[src/rtl/fb_pkg.sv]
// Shared frame-buffer constants, grant-state encoding and address helper
// used by the arbiter, its bus interface and the write FIFO.
package fb_pkg;

    localparam int FB_ADDR_W = 14;
    localparam int FB_BYTES  = 9600;   // 320x240 at 1 bpp
    localparam int MAX_X     = 320;
    localparam int MAX_Y     = 240;
    localparam int FB_FIFO_W = 9;      // {sof, data}

    typedef logic [FB_ADDR_W-1:0] fb_addr_t;

    typedef enum logic [1:0] {
        G_IDLE = 2'd0,
        G_RD   = 2'd1,
        G_WR   = 2'd2
    } grant_state_t;

    // Next sequential frame-buffer address, wrapping after the last byte.
    function automatic fb_addr_t fb_next_addr(input fb_addr_t addr, input fb_addr_t last_addr);
        return (addr == last_addr) ? '0 : addr + fb_addr_t'(1);
    endfunction

endpackage

[src/rtl/fb_arbiter_if.sv]
// Pixel-read, serial-write and single-port RAM signals of the frame-buffer
// arbiter. The slave modport is the arbiter; master is its environment.
interface fb_arbiter_if;
    import fb_pkg::*;

    logic       video_on;
    fb_addr_t   rd_addr;
    logic [7:0] rd_data;
    logic [7:0] wr_data;
    logic       wr_sof;
    logic       wr_valid;
    logic       wr_ready;
    fb_addr_t   ram_addr;
    logic       ram_we;
    logic [7:0] ram_wdata;
    logic [7:0] ram_rdata;
    fb_addr_t   wr_ptr;
    logic       frame_done;

    modport master (
        output video_on, rd_addr, wr_data, wr_sof, wr_valid, ram_rdata,
        input  rd_data, wr_ready, ram_addr, ram_we, ram_wdata, wr_ptr, frame_done
    );

    modport slave (
        input  video_on, rd_addr, wr_data, wr_sof, wr_valid, ram_rdata,
        output rd_data, wr_ready, ram_addr, ram_we, ram_wdata, wr_ptr, frame_done
    );

endinterface

[src/rtl/fb_wr_fifo.sv]
// Small write buffer between the serial receiver and the RAM port.
// Entries are {sof, data}; the head is visible combinationally so the
// arbiter can register it into the RAM write data on the pop cycle.
module fb_wr_fifo #(
    parameter int DEPTH = 4
) (
    input  logic                        clk,
    input  logic                        reset_n,
    input  logic                        push,
    input  logic [fb_pkg::FB_FIFO_W-1:0] din,
    input  logic                        pop,
    output logic [fb_pkg::FB_FIFO_W-1:0] dout,
    output logic                        full,
    output logic                        empty
);
    import fb_pkg::*;

    localparam int PTR_W = $clog2(DEPTH);
    localparam int CNT_W = PTR_W + 1;

    logic [FB_FIFO_W-1:0] mem [DEPTH];
    logic [PTR_W-1:0]     wr_idx_reg;
    logic [PTR_W-1:0]     rd_idx_reg;
    logic [CNT_W-1:0]     count_reg;
    logic                 do_push;
    logic                 do_pop;

    assign full    = (count_reg == CNT_W'(DEPTH));
    assign empty   = (count_reg == '0);
    assign do_push = push && !full;
    assign do_pop  = pop && !empty;
    assign dout    = mem[rd_idx_reg];

    // Storage array: no reset so it maps onto plain RAM cells.
    always_ff @(posedge clk) begin
        if (do_push) begin
            mem[wr_idx_reg] <= din;
        end
    end

    // Pointer and occupancy bookkeeping; simultaneous push/pop leaves count unchanged.
    always_ff @(posedge clk or negedge reset_n) begin
        if (!reset_n) begin
            wr_idx_reg <= '0;
            rd_idx_reg <= '0;
            count_reg  <= '0;
        end else begin
            if (do_push) begin
                wr_idx_reg <= wr_idx_reg + 1'b1;
            end
            if (do_pop) begin
                rd_idx_reg <= rd_idx_reg + 1'b1;
            end
            case ({do_push, do_pop})
                2'b10:   count_reg <= count_reg + 1'b1;
                2'b01:   count_reg <= count_reg - 1'b1;
                default: count_reg <= count_reg;
            endcase
        end
    end

endmodule

[src/rtl/fb_arbiter.sv]
// Frame-buffer RAM port arbiter: the pixel reader owns the single-port RAM
// during active video, buffered serial bytes are written during blanking.
// Optional feature macro: FB_STEAL_EN -- when defined, a write may take the
// port during active video whenever the reader repeats its last address.
module fb_arbiter #(
    parameter int FIFO_DEPTH = 4,
    parameter int FB_BYTES   = fb_pkg::FB_BYTES
) (
    input logic          clk,
    input logic          reset_n,
    fb_arbiter_if.slave  bus
);
    import fb_pkg::*;

    localparam fb_addr_t LAST_ADDR = fb_addr_t'(FB_BYTES - 1);

    grant_state_t          state_reg;
    grant_state_t          state_next;
    fb_addr_t              ram_addr_reg;
    fb_addr_t              ram_addr_next;
    logic                  ram_we_reg;
    logic                  ram_we_next;
    logic [7:0]            ram_wdata_reg;
    logic [7:0]            ram_wdata_next;
    logic [7:0]            rd_data_reg;
    fb_addr_t              wr_ptr_reg;
    fb_addr_t              wr_ptr_next;
    logic                  frame_done_reg;
    logic                  frame_done_next;

    logic                  fifo_push;
    logic                  fifo_pop;
    logic                  fifo_full;
    logic                  fifo_empty;
    logic [FB_FIFO_W-1:0]  fifo_head;
    logic                  steal;

    assign fifo_push = bus.wr_valid && !fifo_full;

    fb_wr_fifo #(
        .DEPTH (FIFO_DEPTH)
    ) u_wr_fifo (
        .clk     (clk),
        .reset_n (reset_n),
        .push    (fifo_push),
        .din     ({bus.wr_sof, bus.wr_data}),
        .pop     (fifo_pop),
        .dout    (fifo_head),
        .full    (fifo_full),
        .empty   (fifo_empty)
    );

`ifdef FB_STEAL_EN
    fb_addr_t prev_rd_addr_reg;
    logic     prev_rd_valid_reg;

    // A repeated read address returns the byte already held in rd_data,
    // so that cycle can be lent to a pending write.
    assign steal = prev_rd_valid_reg && (bus.rd_addr == prev_rd_addr_reg) && !fifo_empty;

    // Remember the address of the most recent read grant.
    always_ff @(posedge clk or negedge reset_n) begin
        if (!reset_n) begin
            prev_rd_addr_reg  <= '0;
            prev_rd_valid_reg <= 1'b0;
        end else if (state_next == G_RD) begin
            prev_rd_addr_reg  <= bus.rd_addr;
            prev_rd_valid_reg <= 1'b1;
        end
    end
`else
    assign steal = 1'b0;
`endif

    // Grant decision for the coming cycle and the RAM command it issues.
    always_comb begin
        state_next      = G_IDLE;
        ram_addr_next   = ram_addr_reg;
        ram_we_next     = 1'b0;
        ram_wdata_next  = ram_wdata_reg;
        wr_ptr_next     = wr_ptr_reg;
        frame_done_next = 1'b0;
        fifo_pop        = 1'b0;
        if (bus.video_on && !steal) begin
            state_next    = G_RD;
            ram_addr_next = bus.rd_addr;
        end else if (!fifo_empty) begin
            state_next     = G_WR;
            fifo_pop       = 1'b1;
            ram_we_next    = 1'b1;
            ram_wdata_next = fifo_head[7:0];
            if (fifo_head[8]) begin
                // Start of frame re-anchors the write pointer at byte 0.
                ram_addr_next = '0;
                wr_ptr_next   = fb_addr_t'(1);
            end else begin
                ram_addr_next   = wr_ptr_reg;
                wr_ptr_next     = fb_next_addr(wr_ptr_reg, LAST_ADDR);
                frame_done_next = (wr_ptr_reg == LAST_ADDR);
            end
        end
    end

    // Grant state, registered RAM command, write pointer and read-data capture.
    always_ff @(posedge clk or negedge reset_n) begin
        if (!reset_n) begin
            state_reg      <= G_IDLE;
            ram_addr_reg   <= '0;
            ram_we_reg     <= 1'b0;
            ram_wdata_reg  <= '0;
            rd_data_reg    <= '0;
            wr_ptr_reg     <= '0;
            frame_done_reg <= 1'b0;
        end else begin
            state_reg      <= state_next;
            ram_addr_reg   <= ram_addr_next;
            ram_we_reg     <= ram_we_next;
            ram_wdata_reg  <= ram_wdata_next;
            wr_ptr_reg     <= wr_ptr_next;
            frame_done_reg <= frame_done_next;
            // RAM data belongs to the reader only in the cycle after a read grant.
            if (state_reg == G_RD) begin
                rd_data_reg <= bus.ram_rdata;
            end
        end
    end

    assign bus.wr_ready   = !fifo_full;
    assign bus.ram_addr   = ram_addr_reg;
    assign bus.ram_we     = ram_we_reg;
    assign bus.ram_wdata  = ram_wdata_reg;
    assign bus.rd_data    = rd_data_reg;
    assign bus.wr_ptr     = wr_ptr_reg;
    assign bus.frame_done = frame_done_reg;

endmodule

[src/flat_wrapper.sv]
// flat-port wrapper written by rule: the top's interface ports become plain ports
module fb_arbiter_flat import fb_pkg::*;
#(
    parameter int FIFO_DEPTH = 4,
    parameter int FB_BYTES   = fb_pkg::FB_BYTES
)
  (clk, reset_n, bus_video_on, bus_rd_addr, bus_wr_data, bus_wr_sof, bus_wr_valid, bus_ram_rdata, bus_rd_data, bus_wr_ready, bus_ram_addr, bus_ram_we, bus_ram_wdata, bus_wr_ptr, bus_frame_done);
  fb_arbiter_if bus_i ();
  input logic clk;
  input logic reset_n;
  input wire logic [$bits(bus_i.video_on)-1:0] bus_video_on;
  input wire logic [$bits(bus_i.rd_addr)-1:0] bus_rd_addr;
  input wire logic [$bits(bus_i.wr_data)-1:0] bus_wr_data;
  input wire logic [$bits(bus_i.wr_sof)-1:0] bus_wr_sof;
  input wire logic [$bits(bus_i.wr_valid)-1:0] bus_wr_valid;
  input wire logic [$bits(bus_i.ram_rdata)-1:0] bus_ram_rdata;
  output wire logic [$bits(bus_i.rd_data)-1:0] bus_rd_data;
  output wire logic [$bits(bus_i.wr_ready)-1:0] bus_wr_ready;
  output wire logic [$bits(bus_i.ram_addr)-1:0] bus_ram_addr;
  output wire logic [$bits(bus_i.ram_we)-1:0] bus_ram_we;
  output wire logic [$bits(bus_i.ram_wdata)-1:0] bus_ram_wdata;
  output wire logic [$bits(bus_i.wr_ptr)-1:0] bus_wr_ptr;
  output wire logic [$bits(bus_i.frame_done)-1:0] bus_frame_done;
  assign bus_i.video_on = bus_video_on;
  assign bus_i.rd_addr = bus_rd_addr;
  assign bus_i.wr_data = bus_wr_data;
  assign bus_i.wr_sof = bus_wr_sof;
  assign bus_i.wr_valid = bus_wr_valid;
  assign bus_i.ram_rdata = bus_ram_rdata;
  assign bus_rd_data = bus_i.rd_data;
  assign bus_wr_ready = bus_i.wr_ready;
  assign bus_ram_addr = bus_i.ram_addr;
  assign bus_ram_we = bus_i.ram_we;
  assign bus_ram_wdata = bus_i.ram_wdata;
  assign bus_wr_ptr = bus_i.wr_ptr;
  assign bus_frame_done = bus_i.frame_done;
  fb_arbiter #(.FIFO_DEPTH(FIFO_DEPTH), .FB_BYTES(FB_BYTES)) u_core (.clk(clk), .reset_n(reset_n), .bus(bus_i));
endmodule
[config.mk]
export PLATFORM = ihp-sg13g2
export DESIGN_NAME = fb_arbiter_flat
export DESIGN_NICKNAME = d
export VERILOG_FILES = /design/src/rtl/fb_pkg.sv /design/src/rtl/fb_arbiter_if.sv /design/src/rtl/fb_wr_fifo.sv /design/src/rtl/fb_arbiter.sv /design/src/flat_wrapper.sv
export SDC_FILE = /design/constraint.sdc
export NUM_CORES = 1
export LEC_CHECK = 0
export BUFFER_PORTS_ARGS = -buffer_cell sg13g2_buf_4
export CORE_MARGIN = 25
export CORE_UTILIZATION = 40
export DETAILED_ROUTE_END_ITERATION = 10
export GPL_ROUTABILITY_DRIVEN = 0
export GPL_TIMING_DRIVEN = 0
export PLACE_DENSITY = 0.67
export SYNTH_ARGS = -nofsm -noshare
export SYNTH_HDL_FRONTEND = slang
export SYNTH_SLANG_ARGS = --single-unit
[constraint.sdc]
create_clock -name clk -period 2.9 [get_ports clk]
set_input_delay 0.145 -clock clk [delete_from_list [all_inputs] [get_ports clk]]
set_output_delay 0.145 -clock clk [all_outputs]
set_load 0.02 [all_outputs]
==> metrics.md, run 1 <==
| Metric | Value |
|---|---|
| Cell Pwr Density | 483 nW/µm² |
| Path depth of the worst reg2reg path | 9 |
| CTS Sinks | 90 |
| Seq pwr share | 0.549 |
| CP max FO | 8 |
| Max reg flops | 36 |
| Hold depth | 3 |
| Clk pwr share | 0.158 |
| Failing checks | max-fanout violations |
| Status | complete, but fails checks |
| Die Y | 185 µm |
| Wire per inst | 29.0 µm |
| Post-CTS Setup Bufs | 0 |
| Setup Crit Path Kind | input pin to flop |
| Via density | 5.85 |
| P_sw | 1.11 mW |
| Placed instance count | 459 |
| Mapped Area | 7290 µm² |
| WL final | 14,500 µm |
| Initial antenna violation count | 0 |
| Core Region | 17,800 µm² |
| #FFs+latches synth | 90 |
| CTS resizes | 0 |
| GRT Overall Usage | 0.0586 |
| Area Growth Syn to Fin | 31.7% |
| # fillers | approximately 940 |
| Pre-antenna DRT Iters | 4 |
| Crit end category | flop |
| Lkg Pwr | 587 nW |
| Largest buffer count on any clock path | 2 |
| Fin cells | 500 |
| Starting Density | 0.410 |
| Clock Root Buffer | buf_4 |
| Synth Area per Inst | 22.8 µm² |
| Setup Skew | 0.00500 ns |
| Synth cell types | 31 |
| Logic pwr share | 0.293 |
| Ports | about 80 |
| Global Route Metal4 Usage | 0 |
| Antenna Cells | 0 |
| Drt initial violations | just under 100 |
| HP Class | input pin to flop |
| Reg clk slew, reported paths | roughly 0.03 ns |
| Data arrival time of the critical path | 2.01 ns |
| Via count | 2,923 |
| Pins over their fanout limit | 1 |
| RSZ-0062 raised after global routing | false |
| P_int | 3.54 mW |
| Vias in the first global route | 3,112 |
| Nets@finish | 531 |
| CP Launch Type | input pin |
| Clock Latency Late Sink | about 0.34 ns |
| Measured slew at the worst slew-check pin | 0.400 ns |
| Placement Cell Area | 8890 µm² |
| Clock period minus worst slack | 1.79 ns |
| Max Clk Rate | 0.559 GHz |
| Die area | 34,200 µm² |
| Rows | 35 |
| Share of cells above drive strength 1 | 0.240 |
| Worst EP required | ~3.1 ns |
| Port Buffers | 81 |
| TritonCTS clock tree | built |
| Tapcells | 0 |
| Sw frac | 0.238 |
| GR peak layer | Metal2 |
| Max-cap viol count | 0 |
| Synth warn | 1 |
| Seq/Total Area, Yosys | 0.605 |
| DR DRC count | 0 |
| # setup viols final | 0 |
| Htree depth | 4 |
| Relative slew slack | 0.841 |
| Num CTS Buffers | 17 |
| Overflow after GRT | 0 |
| Post-place setup slack | 1.09 ns |
| Setup TNS | 0 ns |
| Hpwl dp | 11,100 µm |
| Final Util | 0.540 |
| DRT antenna net count | 0 |
| Max Transition Viols Final | 0 |
| Metal3 usage | 0.103 |
| Global-route wire length before repair | 22,000 µm |
| Chip Width | 185 µm |
| Final hold vios | 0 |
| Slack of the critical path | 1.11 ns |
| Syn Inst Count | 320 |
| GRT Metal2 Usage | 0.135 |
| Worst vdd ir | 4.24 mV |
| Fin crit share | 0.616 |
| Post-route cell area | 9610 µm² |
| Pin count of the biggest net entering global routing | 17 |
| Hold buffers post-CTS | 10 |
-- cells in the mapped netlist (all sizes together) --
cell / number / area share
dfrbpq: 90 / 0.60
mux2: 52 / 0.13
o21ai: 35 / 0.044
nand2: 19 / 0.019
buf: 18 / 0.027
inv: 16 / 0.012
a22oi: 15 / 0.022
nand3: 10 / 0.012
nor2: 10 / 0.011
mux4: 9 / 0.047
a21oi: 8 / 0.011
nand2b: 5 / 0.0062
xnor2: 5 / 0.010
a21o: 4 / 0.0070
nor3: 4 / 0.0060
nor4: 4 / 0.0075
nor2b: 3 / 0.0037
or2: 3 / 0.0037
and2: 2 / 0.0025
and4: 2 / 0.0040
nand4: 2 / 0.0030
xor2: 2 / 0.0040
nand3b: 1 / 0.0017
tiehi: 1 / 0.0010
-- metal layers --
| layer | up-vias | wire, µm | share of wire |
|---|---|---|---|
| Metal5 | - | 0 | 0 |
| Metal4 | 0 | 265 | 0.018 |
| Metal1 | 1553 | - | - |
| Metal3 | 43 | 7260 | 0.50 |
| Metal2 | 1327 | 6980 | 0.48 |
-- per-stage QoR --
| step | hold slack [ns] | power (mW) |
|---|---|---|
| 3_5_place_dp | 0.242 | 3.94 |
| 5_1_grt | 0.00794 | 4.88 |
| 4_1_cts | 0.000578 | 4.69 |
| 6_report | 0.0238 | 4.64 |
| 2_1_floorplan | 0.177 | 3.40 |
| 3_3_place_gp | 0.242 | 3.85 |
-- critical path: stages --
cell and delay (ns):
dlygate4sd3_1 0.37, buf_4 0.08, buf_4 0.07, buf_1 0.14, or2_1 0.13, buf_2 0.10
inv_2 0.04, buf_4 0.09, buf_1 0.18, buf_4 0.16, buf_1 0.27, mux2_1 0.22
-- final timing paths --
check | to | start | slack, ns
max reg2reg | u_core.bus.ram_wdata[2] | u_core.u_wr_fifo.count_reg[0] | 1.28
min reg2reg | u_core.u_wr_fifo.wr_idx_reg[0] | u_core.u_wr_fifo.wr_idx_reg[0] | 0.31
max in group asynchronous | u_core.bus.wr_ptr[11] | reset_n | 2.13
max | u_core.bus.ram_wdata[2] | bus_video_on | 1.11
min in group asynchronous | u_core.bus.ram_wdata[7] | reset_n | 0.16
min | u_core.u_wr_fifo.count_reg[2] | bus_wr_valid | 0.02
-- cells in the final DEF (no fill, tap or decap), types with 16 or more instances in the layout --
master,count
o21ai_1,35
mux2_1,52
tiehi,36
nand2_1,19
buf_1,26
dfrbpq_1,90
buf_8,16
dlygate4sd3_1,18
buf_4,89
inv_1,21
-- cells by family after synthesis --
kind of cell | count (synthesis) | share of synthesized area
other | 1 | 0.000995
muxes | 61 | 0.176
xor gates and xnor gates | 7 | 0.0139
DFF | 90 | 0.605
buffers and inverters | 34 | 0.0391
and+or+nand+nor | 65 | 0.0806
AOI/OAI and AO/OA | 62 | 0.0843
-- layout make-up --
class / count / area [µm²] / share of cell area
sequential: 90 / 4410 / 0.459
clock buffer: 17 / 392 / 0.0408
inverter: 16 / 88.9 / 0.00925
tie: 36 / 261 / 0.0272
clock inverter: 6 / 32.7 / 0.00340
multi-input combinational: 195 / 2590 / 0.270
timing repair buffer: 122 / 1640 / 0.170
buffer: 18 / 196 / 0.0204
-- power groups by stage --
stage	Combinational [mW]	Sequential [mW]	Clock [mW]
after CTS	1.38	2.55	0.752
after global placement	1.30	2.56	0
after floorplan	0.796	2.61	0
after global routing	1.49	2.60	0.796
after detailed placement	1.37	2.57	0
final	1.36	2.55	0.733
Note: power is estimated with default switching activity, not from simulation.
==> run 2: changes to the inputs <==
- clock period: 2.9 -> 1.7 ns (I/O delays scaled with it)
==> run 2 against run 1 <==
Compared with the run above:
- the run still ends with max-fanout violations unresolved
- clock power increased by 72%
- final cell count increased by 3.0%
- combinational power is 74% higher
- setup slack got worse by 0.93 ns
- die area unchanged
- design area is 2.6% higher
- critical path type is now flop to flop
==> metrics.md, run 2 (synthesized netlist as in run 1, its figures left out) <==
| Metric | Value |
|---|---|
| Share of cells above drive strength 1 | 0.235 |
| R2R Setup Slk | approximately 0.18 ns |
| HP Class | input pin to flop |
| Clock Latency Late Sink | 0.34 ns |
| Fin cells | 515 |
| Rows | 35 |
| Measured slew at the worst slew-check pin | approximately 0.40 ns |
| Worst vdd ir | ~7.3 mV |
| Setup Crit Path Kind | flop to flop |
| Logic pwr share | 0.296 |
| Path depth of the worst reg2reg path | 8 |
| Max-cap viol count | 0 |
| Setup Skew | 0.00506 ns |
| Vias in the first global route | ~3.2k |
| Pin count of the biggest net entering global routing | 17 |
| Sw frac | 0.239 |
| Ports | 82 |
| DRT antenna net count | 0 |
| CP Launch Type | flop |
| Hpwl dp | 11,100 µm |
| Reg clk slew, reported paths | ~0.04 ns |
| Power, Total | approximately 8.0 mW |
| Post-route cell area | just under 10,000 µm² |
| Placement Cell Area | 8890 µm² |
| Core Region | 17,800 µm² |
| Reg-to-Reg End | u_core.bus.ram_addr[6] |
| Data arrival time of the critical path | around 1.7 ns |
| Most frequent cells in the layout | dfrbpq_1 (90), buf_4 (89), mux2_1 (52), tiehi (36), o21ai_1 (35) |
| Seq pwr share | 0.546 |
| Largest buffer count on any clock path | 2 |
| Pins over their fanout limit | 1 |
| Metal4 Wirelength | 81 µm |
| CTS Sinks | 90 |
| Placed instance count | 459 |
| Crit end category | flop |
| Starting Density | 0.410 |
| Max Clk Rate | between 0.6 and 0.7 GHz |
| Cell Pwr Density | just over 800 nW/µm² |
| Chain of cells forming the critical path | buf_4, buf_1, mux4_1, nand2b_1, buf_2, buf_4, buf_1, o21ai_1 |
| # fillers | 908 |
| Initial antenna violation count | 0 |
| Drt initial violations | 89 |
| P_sw | roughly 1.9 mW |
| Final hold vios | 0 |
| Via count | 2,978 |
| Clk pwr share | 0.158 |
| Status | complete, but fails checks |
| WL Metal3 | between 7000 and 8000 µm |
| GRT Overall Usage | 0.0597 |
| Htree depth | 4 |
| Hold Startpoint | bus_video_on |
| Fin crit share | 0.893 |
| CP max FO | 8 |
| Via density | about 5.8 |
| DR DRC count | 0 |
| Pre-antenna DRT Iters | 4 |
| Antenna Cells | 0 |
| Most common cell after layout, fill and taps aside | dfrbpq_1 |
| Area Growth Syn to Fin | 35.1% |
| Wire per inst | 28.5 µm |
| RSZ-0062 raised after global routing | false |
| P_int | between 6 and 7 mW |
| Max reg flops | 36 |
| Hold depth | 4 |
| Num CTS Buffers | 17 |
| Clock period minus worst slack | about 1.5 ns |
| Die area | 34,200 µm² |
| Hold_ws | ~0.051 ns |
| # setup viols final | 0 |
| Relative slew slack | 0.841 |
| Overflow after GRT | 0 |
| Final Util | 0.554 |
| Metal2 WL | 7250 µm |
| Worst EP required | 1.90 ns |
| Failing checks | max-fanout violations |
| R2R Path Start | u_core.u_wr_fifo.rd_idx_reg[1] |
| Max Transition Viols Final | 0 |
| Tapcells | 0 |
| Hold Path End | u_core.bus.ram_addr[0] |
| Global-route wire length before repair | 22,600 µm |
| CP max stage cell | mux4_1 |
| Clock Root Buffer | buf_4 |
| Lkg Pwr | 578 nW |
| Nets@finish | 546 |
| Chip Width | 185 µm |
| TritonCTS clock tree | built |
| Port Buffers | 81 |
| WL final | 14,700 µm |
| Die Y | 185 µm |
| Max stage delay on crit path | ~0.27 ns |
==> run 2: metal layers <==
metal / share of wire / vias up / global-route usage
Metal4: 0.0055 / 0 / 0
Metal2: 0.49 / 1372 / 0.138
Metal1: - / 1581 / -
Metal5: 0 / - / 0
Metal3: 0.50 / 25 / 0.105
==> run 2: layout make-up <==
| class | count | area (µm²) | area share |
|---|---|---|---|
| tie | 36 | 261 | 0.0265 |
| clock buffer | 17 | 392 | 0.0398 |
| timing repair buffer | 137 | 1880 | 0.191 |
| sequential | 90 | 4410 | 0.447 |
| buffer | 18 | 196 | 0.0199 |
| inverter | 16 | 88.9 | 0.00902 |
| clock inverter | 6 | 32.7 | 0.00331 |
| multi-input combinational | 195 | 2590 | 0.263 |
==> run 2: timing repair <==
| item | in CTS | in global routing |
|---|---|---|
| endpoints found under the hold margin | 62 | 0 |
| setup buffers | 0 | 0 |
| gates resized for setup | 0 | 1 |
| setup endpoints to repair | 0 | 7 |
| hold buffers | 33 | 0 |
==> run 2: worst max-delay path by stage <==
stage | from | end | slack (ns) | depth (start not counted)
2_1_floorplan | u_core.bus.wr_ptr[0] | u_core.bus.wr_ptr[13] | 0.59 | 6
3_3_place_gp | u_core.u_wr_fifo.count_reg[0] | u_core.bus.ram_wdata[5] | 0.54 | 7
3_5_place_dp | bus_video_on | u_core.bus.ram_wdata[5] | -0.05 | 11
4_1_cts | u_core.u_wr_fifo.count_reg[0] | u_core.bus.ram_wdata[2] | 0.02 | 9
5_1_grt | u_core.u_wr_fifo.rd_idx_reg[1] | u_core.bus.ram_addr[12] | 0.04 | 8
6_report | u_core.u_wr_fifo.rd_idx_reg[1] | u_core.bus.ram_addr[6] | 0.18 | 8
==> run 2: through the flow <==
step	TNS, ns	worst slack, ns
6_report	0	0.182
5_1_grt	0	0.0387
4_1_cts	0	0.0215
3_5_place_dp	-0.262	-0.0468
3_3_place_gp	0	0.543
2_1_floorplan	0	0.592
==> run 2: power by group through the flow <==
| stage | clock network, mW | logic [mW] | registers [mW] |
|---|---|---|---|
| detailed placement | 0 | 2.34 | 4.38 |
| global route | 1.36 | 2.57 | 4.43 |
| floorplan | 0 | 1.36 | 4.45 |
| global placement | 0 | 2.21 | 4.36 |
| finish | 1.26 | 2.36 | 4.34 |
| CTS | 1.28 | 2.39 | 4.36 |
==> run 2: worst max-delay path: cells and delay by family, from the launching register on <==
family | cells | cell delay [ns]
buf+inv | 5 | 0.71
mux | 1 | 0.27
flops | 1 | 0.18
simple gates | 1 | 0.11
compound gates | 1 | 0.11
==> run 3: changes to the inputs <==
- ABC_AREA: not set -> 1
==> run 3 against run 2 <==
Compared with the run above:
- the flow still finishes with violations (max-fanout violations)
- fmax is 2.8% lower
- via count rose by 17%
- non-clock buffer count rose by 11
- global-route usage grew 0.76 points
- register-to-register slack worse by 0.04 ns
- power fell by 7.3%
- sequential share of layout area about the same
- die area is 0.84% lower
- critical path depth is 2 higher
- sequential power is 5.1% lower
- largest cell class unchanged
- highest routed layer is now Metal5
==> metrics.md, run 3 <==
| Metric | Value |
|---|---|
| Status | complete, but fails checks |
| Failing checks | max-fanout violations |
| Synth cell types | 24 |
| Pre-antenna DRT Iters | 4 |
| Compound-gate portion of the synthesized area | 0.155 |
| Num CTS Buffers | 17 |
| Reg clk slew, reported paths | around 0.04 ns |
| Max stage delay on crit path | between 0.2 and 0.25 ns |
| Worst vdd ir | 12.3 mV |
| Wire per inst | 26.7 µm |
| Relative slew slack | 0.867 |
| CP max FO | 5 |
| Die area | 33,900 µm² |
| Max Clk Rate | approximately 0.64 GHz |
| Synth Area per Inst | 17.6 µm² |
| CTS Sinks | 90 |
| Drt initial violations | 163 |
| Final hold vios | 0 |
| Share of cells above drive strength 1 | 0.191 |
| Nets@finish | 644 |
| Rows | 35 |
| Starting Density | 0.408 |
| Most common cell after layout, fill and taps aside | dfrbpq_1 |
| Data arrival time of the critical path | 1.76 ns |
| Mux contribution to synthesized area | 0.0428 |
| CP Launch Type | flop |
| Chip Width | between 150 and 200 µm |
| Htree depth | 4 |
| Syn Inst Count | 409 |
| Largest buffer count on any clock path | 2 |
| XOR/XNOR Fraction of Synth Area | 0.00806 |
| Most frequent cells after synthesis | dfrbpq_1 (90), o21ai_1 (87), nand2_1 (60) |
| Vias in the first global route | 3,704 |
| Via density | about 5.7 |
| Ranking of synthesized cells by area | dfrbpq_1 (61%), o21ai_1 (11%), nand2_1 (6.0%) |
| Top-count cell post-synth | dfrbpq_1 |
| Max reg flops | 36 |
| Pins over their fanout limit | 1 |
| Max-cap viol count | 0 |
| Initial antenna violation count | 0 |
| TritonCTS clock tree | built |
| Measured slew at the worst slew-check pin | 0.332 ns |
| Pin count of the biggest net entering global routing | 17 |
| Post-synth top area share | 0.612 |
| Synth warn | 1 |
| Largest family of logic cells by synthesized area | compound AO/OA/AOI/OAI gates |
| WL final | 16,300 µm |
| Ports | 82 |
| Overflow after GRT | 0 |
| Most frequent cells in the layout | dfrbpq_1 (90), o21ai_1 (87), buf_4 (85), nand2_1 (60), inv_1 (52) |
| Die Y | about 180 µm |
| Hold_ws | 0.0303 ns |
| Max Transition Viols Final | 0 |
| # fillers | 939 |
| Leading area contributor after synthesis | dfrbpq_1 |
| Port Buffers | 81 |
| Clock Root Buffer | buf_4 |
| Chain of cells forming the critical path | nand2_2, nor3_2, nand3_1, nor3_2, nand3_1, nor3_2, inv_1, nand2_1, nand3_1, o21ai_1 |
| Clock period minus worst slack | about 1.6 ns |
| Crit end category | flop |
| Via count | 3,497 |
| Top FF cell, synth | dfrbpq_1 |
| DRT antenna net count | 0 |
| Mapped Area | between 7000 and 8000 µm² |
| HP Class | input pin to flop |
| Fin cells | 613 |
| Setup TNS | 0 ns |
| Setup Skew | 0.00429 ns |
| GRT Overall Usage | 0.0673 |
| Worst EP required | 1.90 ns |
| Antenna Cells | 0 |
| CP max stage cell | dfrbpq_1 |
| Lkg Pwr | 560 nW |
| Post-synthesis simple-gate area fraction | 0.124 |
| Placed instance count | 552 |
| Fin crit share | 0.919 |
| #FFs+latches synth | 90 |
| DR DRC count | 0 |
| Global-route wire length before repair | 25,400 µm |
| Cell Pwr Density | 748 nW/µm² |
| Tapcells | 0 |
| Setup Crit Path Kind | flop to flop |
| Core Region | 17,700 µm² |
| # setup viols final | 0 |
| Area Growth Syn to Fin | 36.7% |
| Seq/Total Area, Yosys | 0.612 |
| Hpwl dp | 12,300 µm |
| Clock Latency Late Sink | 0.33 ns |
run 3: changes by cell type after synthesis, sizes merged, moves of 3 or more:
cell,delta
nor4,-4
a21o,-3
nand2,+43
nor2b,-3
nor2,+8
inv,+32
or2,-3
o21ai,+52
nand3,+8
mux4,-9
mux2,-35
a21oi,+6
run 3: what timing repair did:
action	4_1_cts	5_1_grt
pin swaps	0	3
gates resized for setup	6	7
gates cloned	0	0
setup buffers	0	6
hold buffers	32	0
hold endpoints to repair	57	0
setup endpoints to repair	17	35
run 3: power by group:
part	internal, mW	switching, mW	total, mW
clock	0.720	0.534	1.25
sequential	3.85	0.265	4.12
combinational	0.866	1.14	2.01
total	5.44	1.94	7.38
run 3: through the flow:
step	power [mW]	util	area [µm²]	setup slack [ns]
final	7.38	0.558	9860	0.138
after floorplan	5.22	-	7460	0.330
after global routing	7.79	0.558	9860	-0.00705
after CTS	7.42	0.555	9790	0.0383
after global placement	5.94	0.489	8640	0.140
after detailed placement	6.08	0.500	8830	-0.103
run 3: area by class of cell:
type                            instances  area [µm²]  share of cell area
Timing Repair Buffer                  146        1970               0.199
Clock inverter                          6        32.7             0.00331
Inverter                               48         265              0.0269
Buffer                                 20         152              0.0155
Multi-Input combinational cell        250        2380               0.241
Tie cell                               36         261              0.0265
Clock buffer                           17         392              0.0398
Sequential cell                        90        4410               0.447
run 3: cell families (layout without fill, tap and decap cells):
group	count (synthesis)	count (layout)
other	1	36
AO/OA/AOI/OAI	119	119
AND/OR/NAND/NOR	110	110
flip-flops	90	90
XOR/XNOR	4	4
multiplexers	17	17
buffers and inverters	68	237
run 3: worst max-delay path: cells and delay by family, from the launching register on:
kind | cells | cell delay (ns)
simple gates | 8 | 1.08
compound gates | 1 | 0.06
flops | 1 | 0.24
buf+inv | 1 | 0.07
run 3: routing by layer:
layer,global-route usage,vias up,routed length (µm),share of wire
Metal1,-,1816,-,-
Metal2,0.160,1608,7950,0.49
Metal3,0.114,70,7900,0.48
Metal4,0,3,468,0.029
Metal5,0,-,15,0.00092
run 3: final timing paths:
kind / startpoint / end / slack, ns / cells past startpoint
min in group asynchronous: reset_n / u_core.u_wr_fifo.wr_idx_reg[0] / 0.29 / 2
min: bus_wr_valid / u_core.u_wr_fifo.wr_idx_reg[0] / 0.03 / 3
max: u_core.bus.wr_ptr[0] / u_core.bus.wr_ptr[12] / 0.14 / 10
max reg2reg: u_core.bus.wr_ptr[0] / u_core.bus.wr_ptr[12] / 0.14 / 10
min reg2reg: u_core.u_wr_fifo.mem[0][6] / u_core.u_wr_fifo.mem[0][6] / 0.29 / 2
max in group asynchronous: reset_n / u_core.u_wr_fifo.wr_idx_reg[1] / 0.82 / 5
